### config.mk
export PLATFORM = ihp-sg13g2
export DESIGN_NAME = color_reg_writer
export DESIGN_NICKNAME = d
export VERILOG_FILES = /design/src/rtl/color_reg_writer.sv
export SDC_FILE = /design/constraint.sdc
export NUM_CORES = 1
export LEC_CHECK = 0
export BUFFER_PORTS_ARGS = -buffer_cell sg13g2_buf_2
export CAP_MARGIN = 5
export CORE_MARGIN = 25
export CORE_UTILIZATION = 42
export DETAILED_ROUTE_END_ITERATION = 10
export HOLD_SLACK_MARGIN = 0.12
export PLACE_DENSITY = 0.63
export SLEW_MARGIN = 30
export SYNTH_ARGS = -nofsm -noshare
export SYNTH_HDL_FRONTEND = slang
export SYNTH_SLANG_ARGS = --single-unit
### constraint.sdc
create_clock -name clk -period 1.45 [get_ports clk]
set_input_delay 0.29 -clock clk [delete_from_list [all_inputs] [get_ports clk]]
set_output_delay 0.29 -clock clk [all_outputs]
set_load 0.02 [all_outputs]
### src/rtl/color_reg_writer.sv
// color_reg_writer
// ----------------
// Bus-side writer for the Denise colour lookup table. Register-bus writes
// to COLOR00..COLOR31 (word addresses BASE_ADDR..BASE_ADDR+31) are decoded
// and buffered in a small circular FIFO. The FIFO drains into the colour
// table write port at one entry per cycle while the port is not stalled.
//
// Optional build macro: COLOR_WR_BYPASS_EN
//   When defined, a decoded write that arrives with the FIFO empty and the
//   port not stalled goes straight to the output registers, saving one
//   cycle of latency. Otherwise every write passes through the FIFO.
//
// Parameters:
//   DEPTH     FIFO entries, power of two, 2..16
//   BASE_ADDR word address of COLOR00
//
// Ports:
//   clk         system clock, rising-edge
//   reset       asynchronous, active-high; clears all state
//   rga_strobe  register-bus write strobe, one cycle per write
//   rga_addr    register word address (byte address bits 8:1)
//   rga_data    register write data; bits 15:12 are ignored
//   wr_stall    colour-table port busy
//   cpu_wr      colour-table write enable (one-cycle pulse per write)
//   cpu_idx     colour-table write index
//   cpu_rgb     colour-table write data, R[11:8] G[7:4] B[3:0]
//   fifo_full   FIFO holds DEPTH entries (registered)
//   overflow    sticky: a decoded write was dropped because the FIFO was full
//
// Table port handshake: cpu_wr is a valid qualifier for cpu_idx/cpu_rgb and
// wr_stall is the inverse of ready, sampled at the issuing edge. A write is
// issued only from an edge where wr_stall=0; once cpu_wr=1 is showing the
// write is committed, and a wr_stall that rises during that cycle only
// blocks the next issue.

module color_reg_writer #(
  parameter int          DEPTH     = 4,
  parameter logic [7:0]  BASE_ADDR = 8'hC0
) (
  input  logic        clk,
  input  logic        reset,
  input  logic        rga_strobe,
  input  logic [7:0]  rga_addr,
  input  logic [15:0] rga_data,
  input  logic        wr_stall,
  output logic        cpu_wr,
  output logic [4:0]  cpu_idx,
  output logic [11:0] cpu_rgb,
  output logic        fifo_full,
  output logic        overflow
);

  localparam int PW = $clog2(DEPTH);
  localparam int CW = PW + 1;
  localparam logic [CW-1:0] DEPTH_C = CW'(DEPTH);

  // Entry layout: {index[4:0], rgb[11:0]}
  logic [16:0]   mem_q [DEPTH];
  logic [PW-1:0] wr_ptr_q, wr_ptr_d;
  logic [PW-1:0] rd_ptr_q, rd_ptr_d;
  logic [CW-1:0] count_q, count_d;

  logic          cpu_wr_q, cpu_wr_d;
  logic [4:0]    cpu_idx_q, cpu_idx_d;
  logic [11:0]   cpu_rgb_q, cpu_rgb_d;
  logic          fifo_full_q, fifo_full_d;
  logic          overflow_q, overflow_d;

  logic          decoded;
  logic [7:0]    offset;
  logic [16:0]   in_entry;
  logic [16:0]   head_entry;
  logic          pop;
  logic          push;
  logic          bypass;
  logic          drop;

  // Decode with a 9-bit compare so BASE_ADDR+31 cannot wrap.
  assign decoded  = rga_strobe &&
                    ({1'b0, rga_addr} >= {1'b0, BASE_ADDR}) &&
                    ({1'b0, rga_addr} <= ({1'b0, BASE_ADDR} + 9'd31));
  assign offset   = rga_addr - BASE_ADDR;
  assign in_entry = {offset[4:0], rga_data[11:0]};
  assign head_entry = mem_q[rd_ptr_q];

  assign pop = (count_q != '0) && !wr_stall;

`ifdef COLOR_WR_BYPASS_EN
  // Bypass only when nothing is queued, so strobe order is preserved.
  assign bypass = decoded && (count_q == '0) && !wr_stall;
`else
  assign bypass = 1'b0;
`endif

  // A full FIFO still accepts a push on an edge that also pops.
  assign push = decoded && !bypass && ((count_q != DEPTH_C) || pop);
  assign drop = decoded && !bypass && (count_q == DEPTH_C) && !pop;

  always_comb begin
    wr_ptr_d    = wr_ptr_q;
    rd_ptr_d    = rd_ptr_q;
    count_d     = count_q;
    cpu_wr_d    = 1'b0;
    cpu_idx_d   = cpu_idx_q;
    cpu_rgb_d   = cpu_rgb_q;
    overflow_d  = overflow_q | drop;

    if (push) begin
      wr_ptr_d = wr_ptr_q + 1'b1;
    end
    if (pop) begin
      rd_ptr_d = rd_ptr_q + 1'b1;
    end

    case ({push, pop})
      2'b10:   count_d = count_q + 1'b1;
      2'b01:   count_d = count_q - 1'b1;
      default: count_d = count_q;
    endcase

    if (pop) begin
      cpu_wr_d  = 1'b1;
      cpu_idx_d = head_entry[16:12];
      cpu_rgb_d = head_entry[11:0];
    end else if (bypass) begin
      cpu_wr_d  = 1'b1;
      cpu_idx_d = in_entry[16:12];
      cpu_rgb_d = in_entry[11:0];
    end

    fifo_full_d = (count_d == DEPTH_C);
  end

  always_ff @(posedge clk or posedge reset) begin
    if (reset) begin
      wr_ptr_q    <= '0;
      rd_ptr_q    <= '0;
      count_q     <= '0;
      cpu_wr_q    <= 1'b0;
      cpu_idx_q   <= '0;
      cpu_rgb_q   <= '0;
      fifo_full_q <= 1'b0;
      overflow_q  <= 1'b0;
    end else begin
      wr_ptr_q    <= wr_ptr_d;
      rd_ptr_q    <= rd_ptr_d;
      count_q     <= count_d;
      cpu_wr_q    <= cpu_wr_d;
      cpu_idx_q   <= cpu_idx_d;
      cpu_rgb_q   <= cpu_rgb_d;
      fifo_full_q <= fifo_full_d;
      overflow_q  <= overflow_d;
    end
  end

  // Storage needs no reset: entries are only read when count says valid.
  always_ff @(posedge clk) begin
    if (push) begin
      mem_q[wr_ptr_q] <= in_entry;
    end
  end

  assign cpu_wr    = cpu_wr_q;
  assign cpu_idx   = cpu_idx_q;
  assign cpu_rgb   = cpu_rgb_q;
  assign fifo_full = fifo_full_q;
  assign overflow  = overflow_q;

endmodule

==> results of run 1 <==
per-layer routing:
| layer | wire length [um] | up-vias | global-route usage (%) |
|---|---|---|---|
| Metal1 | - | 1238 | - |
| Metal3 | 5160 | 17 | 7.90 |
| Metal5 | 9 | - | 0 |
| Metal4 | 44 | 2 | 0 |
| Metal2 | 6420 | 1010 | 12.3 |
synth_stat cells (all sizes together), types with 3 or more instances:
master | count | area, um2
xnor2 | 4 | 58.1
nor2 | 3 | 21.8
buf | 14 | 212
mux4 | 17 | 648
nor3 | 7 | 85.3
nand2b | 3 | 32.7
and2 | 3 | 27.2
mux2 | 87 | 1590
nand2 | 4 | 29.0
dfrbpq | 95 | 4650
inv | 5 | 32.7
o21ai | 3 | 27.2
registers in the layout, indices dropped and copies added, names as in the netlist:
signal,count
count_q,3
cpu_rgb,12
overflow,1
cpu_idx,5
rd_ptr_q,2
fifo_full,1
mem_q,68
cpu_wr,1
wr_ptr_q,2
final timing paths:
kind	from	end	slack [ns]	depth (start not counted)
worst max-delay path	count_q[1]	mem_q[0][7]	0.17	6
worst min-delay path	rga_data[2]	mem_q[3][2]	0.16	2
worst max register to register	count_q[1]	mem_q[0][7]	0.17	6
worst min register to register	overflow	overflow	0.29	1
max in group asynchronous	reset	count_q[1]	0.85	3
min in group asynchronous	reset	cpu_rgb[7]	0.29	2
metrics by stage:
stage               hold WS, ns  instance area, um2  instances
finish                    0.165                8820        396
global route              0.131                8820        396
CTS                       0.151                8820        396
detailed placement        0.279                8420        378
global placement          0.276                8420        378
floorplan                 0.281                8020        322
worst reg2reg max path, stage delays in order (launching register included):
cell	delay, ns
dfrbpq_1	0.22
nand2b_1	0.15
nor3_2	0.14
nand2b_2	0.15
nand3b_1	0.11
buf_2	0.19
mux2_1	0.20
power breakdown:
group / internal [uW] / switching (uW)
Clock: 835 / 625
Combinational: 1380 / 693
Sequential: 5180 / 420
Total: 7390 / 1740
logic make-up after synthesis:
kind of cell              count (synthesis)  share of synthesized area (%)
xor gates and xnor gates                  5                          0.963
other                                     1                         0.0963
buffers and inverters                    19                           3.25
and+or+nand+nor                          25                           3.37
AOI/OAI and AO/OA                         6                          0.843
DFF                                      95                           61.7
muxes                                   104                           29.7
area by class of cell:
type | instances | area, um2
fill | 951 | 8830
clock buffer | 17 | 392
multi-input combinational | 140 | 2630
sequential | 95 | 4650
tie | 68 | 494
inverter | 5 | 32.7
timing repair buffer | 70 | 613
clock inverter | 1 | 5.44
cells in the final DEF (no fill, tap or decap):
cell,count
dfrbpq_1,95
mux2_1,79
tiehi,68
buf_2,54
mux4_1,17
buf_8,16
buf_1,15
mux2_2,8
inv_1,5
nor3_1,4
xnor2_1,4
nand2_1,4
nor2_1,3
nor3_2,3
and2_1,3
o21ai_1,3
nand2b_1,2
buf_4,2
xor2_1,1
inv_4,1
and4_2,1
nand2b_2,1
nand4_1,1
nor2b_1,1
a221oi_1,1
a21oi_1,1
nand3_1,1
a21o_1,1
nand3b_1,1
==> metrics.yaml, run 1 <==
fmax_ghz: 0.782
cts_tree: "built"
hp-class: "in -> reg"
setup_slack_ns: 0.171
port_buffers: 43
drc: 0
crit_arrival_ns: 1.50
syn_area_um2: 7540
syn_to_final_growth_pct: 17.0
slew_headroom_pct: 90.4
root_buffer: "buf_4"
hold_viol_final: 0
ctsHoldBuffers: 0
ios: 48
cts_setup_buffers: 0
worst_pin_slew_ns: 0.240
cp_cell_sequence: "nand2b_1, nor3_2, nand2b_2, nand3b_1, buf_2, mux2_1"
cts_buffers: 17
avgSynthCellArea_um2: 29.6
setup_tns_ns: 0
yosysSeqAreaShare_pct: 61.7
synth_top_flop_cell: "dfrbpq_1"
die_y_um: 184
htreeDepth: 4
worst_path_dominant_cell_family: "simple AND/OR/NAND/NOR gates"
p_total_uw: 9130
cts_sinks: 95
dieArea_um2: 33800
grt_overflow: 0
ys_seq_elements: 95
slowest_stage: "dfrbpq_1"
antenna_found_initial: 0
diodes: 0
grt_max_degree: 17
grt_pass1_wl_um: 18300
dp_slack_ns: 0.0598
core_area_um2: 17700
violations: "fanout limit"
setup_viol: 0
cp_slowest_stage_delay_ns: 0.22
crit_buf_inv: 1
ctsResizeCount: 0
critPathCaptureType: "flip-flop"
worstPathRequired_ns: 1.67
slew_violations: 0
fin_crit_sh_pct: 88.2
rsz0062_at_grt: "no"
via_per_inst: 5.72
ys_warn_count: 1
synth.distinct_cells: 29
nets: 425
wl_per_cell_um: 29.4
globalRouteTotalUtil_pct: 4.94
drive_gt1_share_pct: 21.7
drt_wl_total_um: 11600
outcome: "complete, but fails checks"
clk_transition_reported_paths_ns: 0.04
rows: 35
max-vdd-ir-drop_mv: 7.56
crit_type: "reg -> reg"
start_kind: "flip-flop"
nWellTaps: 0
syn_inst: 255
drv_fanout: 1
drv_cap: 0
chipWidth_um: 184
drtIter0Drc: 88
dp_hpwl_um: 8750
insertion_delay_ns: 0.34
dr.pass1.iters: 4
routabilityCongestion: 0.483
fin_util_pct: 50.0
fin_crit_ns: 1.28
skew_ns: 0.00755
drtAntennaViolNets: 0
initial_utilization_pct: 42.7
grt_pass1_vias: 2637
pwr_density_cell_nw_per_um2: 1040
p_leak_uw: 0.608
crit_path_max_fanout: 8
ctsLongestPathBuffers: 2
vias: 2267
Note: power is estimated with default switching activity, not from simulation.
==> run 2, diff against run 1 <==
--- a/config.mk
+++ b/config.mk
@@ -5,7 +5,7 @@
 export SDC_FILE = /design/constraint.sdc
 export NUM_CORES = 1
 export LEC_CHECK = 0
-export BUFFER_PORTS_ARGS = -buffer_cell sg13g2_buf_2
+export BUFFER_PORTS_ARGS = -buffer_cell sg13g2_buf_4
 export CAP_MARGIN = 5
 export CORE_MARGIN = 25
 export CORE_UTILIZATION = 42
==> run 2 against run 1 <==
The flow still finishes with violations (fanout limit). Via count is 0.40% lower. Global-route usage down 0.12 points. Cell count unchanged. Sequential share of layout area shrank 1.4 points. Sequential cell count unchanged. Largest cell class unchanged. Largest power group unchanged. Highest routed layer is now Metal3.
==> metrics.yaml, run 2 (synthesis gave the netlist of run 1 again) <==
p_sw_uw: 1730  # was 1740 uW
crit_type: "reg -> reg"  # unchanged
die_y_um: 184  # unchanged
dp_hpwl_um: 8810  # was 8750 um
slowest_stage: "dfrbpq_1"  # unchanged
regMostFlops: "mem_q"  # unchanged
globalRouteTotalUtil_pct: 4.82  # was 4.94%
initial_utilization_pct: 42.7  # unchanged
slew_violations: 0  # unchanged
worstPathRequired_ns: 1.66  # was 1.67 ns
chipWidth_um: 184  # unchanged
largest_reg_flops: 68  # unchanged
fin_crit_ns: 1.30  # was 1.28 ns
grt_max_degree: 17  # unchanged
start_kind: "flip-flop"  # unchanged
grt_overflow: 0  # unchanged
ios: 48  # unchanged
dp_cells: 378  # unchanged
routabilityCongestion: 0.483  # unchanged
layout_commonest_cell: "dfrbpq_1"  # unchanged
dieArea_um2: 33800  # unchanged
nets: 425  # unchanged
nWellTaps: 0  # unchanged
hold_viol_final: 0  # unchanged
stdcell_count: 396  # unchanged
drt_wl_total_um: 11400  # was 11,600 um
insertion_delay_ns: 0.33  # was 0.34 ns
grt_pass1_vias: 2672  # was 2,637
vias: 2258  # was 2,267
outcome: "complete, but fails checks"  # unchanged
critPathCaptureType: "flip-flop"  # unchanged
setup_viol: 0  # unchanged
p_clk_share_pct: 15.8  # was 16.0%
pwr-share-seq_pct: 60.8  # was 61.3%
htreeDepth: 4  # unchanged
cp_slowest_stage_delay_ns: 0.22  # about the same
final_cell_mix: "dfrbpq_1 (95), mux2_1 (79), tiehi (68), buf_4 (46)"  # was dfrbpq_1 (95), mux2_1 (79), tiehi (68), buf_2 (54), mux4_1 (17)
drv_cap: 0  # unchanged
swShare_pct: 18.8  # was 19.0%
via_per_inst: 5.70  # was 5.72
worst_pin_slew_ns: 0.257  # was 0.240 ns
cts_tree: "built"  # unchanged
drive_gt1_share_pct: 21.2  # was 21.7%
power.internal_uw: 7490  # was 7390 uW
rows: 35  # unchanged
clk_transition_reported_paths_ns: 0.04  # about the same
ctsHoldBuffers: 0  # unchanged
cts_setup_buffers: 0  # unchanged
antenna_found_initial: 0  # unchanged
fmax_ghz: 0.771  # was 0.782 GHz
setup_tns_ns: 0  # unchanged
root_buffer: "buf_4"  # unchanged
cts_sinks: 95  # unchanged
fin_util_pct: 51.3  # was 50.0%
drc: 0  # unchanged
rsz0062_at_grt: "no"  # unchanged
grt_pass1_wl_um: 18200  # was 18,300 um
port_buffers: 43  # unchanged
core_area_um2: 17700  # unchanged
violations: "fanout limit"  # unchanged
pwr_density_cell_nw_per_um2: 1020  # was 1040 nW/um2
hp-class: "in -> reg"  # unchanged
drv_fanout: 1  # unchanged
drtIter0Drc: 83  # was 88
cts_buffers: 17  # unchanged
wl_per_cell_um: 28.7  # was 29.4 um
skew_ns: 0.00692  # was 0.00755 ns
diodes: 0  # unchanged
p_comb_share_pct: 23.4  # was 22.7%
p_leak_uw: 0.600  # was 0.608 uW
crit_arrival_ns: 1.51  # was 1.50 ns
slew_headroom_pct: 89.8  # was 90.4%
max-vdd-ir-drop_mv: 9.82  # was 7.56 mV
syn_to_final_growth_pct: 20.2  # was 17.0%
dr.pass1.iters: 6  # was 4
fin_crit_sh_pct: 89.4  # was 88.2%
ctsLongestPathBuffers: 2  # unchanged
ctsResizeCount: 0  # unchanged
cp_cell_sequence: "nand2b_1, nor3_2, nand2b_2, nand3b_1, buf_1, mux2_1"  # was nand2b_1, nor3_2, nand2b_2, nand3b_1, buf_2, mux2_1
crit_path_max_fanout: 6  # was 8
drtAntennaViolNets: 0  # unchanged
[run 2: cell count changes in the layout (fill, tap and decap cells not counted)]
cell   before  now
buf_1      15   17
buf_2      54    8
buf_4       2   46
[run 2: critical path, delay by kind of cell (launching register included)]
family,cells,cell delay [ns]
simple gates,4,0.57
flops,1,0.22
mux,1,0.20
buf+inv,1,0.19
[run 2: power groups by stage]
stage	logic (uW)	registers [uW]	clock network, uW
global placement	2160	5650	0
global route	2340	5720	1590
CTS	2200	5630	1500
detailed placement	2190	5670	0
finish	2160	5610	1450
floorplan	1640	5570	0
[run 2: cell type report]
| cell class | instances | area, um2 |
|---|---|---|
| fillers | 934 | 8600 |
| tie cells | 68 | 494 |
| repair buffers | 70 | 849 |
| clock inverters | 1 | 5.44 |
| clock buffers | 17 | 392 |
| multi-input cells | 140 | 2630 |
| flip-flops and latches | 95 | 4650 |
| inverters | 5 | 32.7 |
[run 2: final timing paths]
kind | start | cells after the start | endpoint | slack, ns
worst min register to register | overflow | 1 | overflow | 0.29
worst max-delay path | count_q[1] | 6 | mem_q[0][6] | 0.15
worst max register to register | count_q[1] | 6 | mem_q[0][6] | 0.15
max in group asynchronous | reset | 3 | cpu_rgb[1] | 0.84
worst min-delay path | rga_data[1] | 2 | mem_q[3][1] | 0.16
min in group asynchronous | reset | 2 | cpu_rgb[9] | 0.30
[run 2: metrics by stage]
step	worst slack (ns)	area [um2]	total power (uW)	hold WS, ns
floorplan	0.173	8020	7210	0.281
global placement	0.0501	8660	7810	0.281
detailed placement	0.0433	8660	7860	0.282
CTS	0.0960	9060	9330	0.144
global route	0.0210	9060	9640	0.127
finish	0.154	9060	9220	0.160
[run 2: per-layer routing]
metal / routed length (um) / part of all wire, % / track usage [%]
Metal2: 6230 / 55 / 11.7
Metal3: 5120 / 45 / 7.96
Metal4: 0 / 0 / 0
Metal5: 0 / 0 / 0
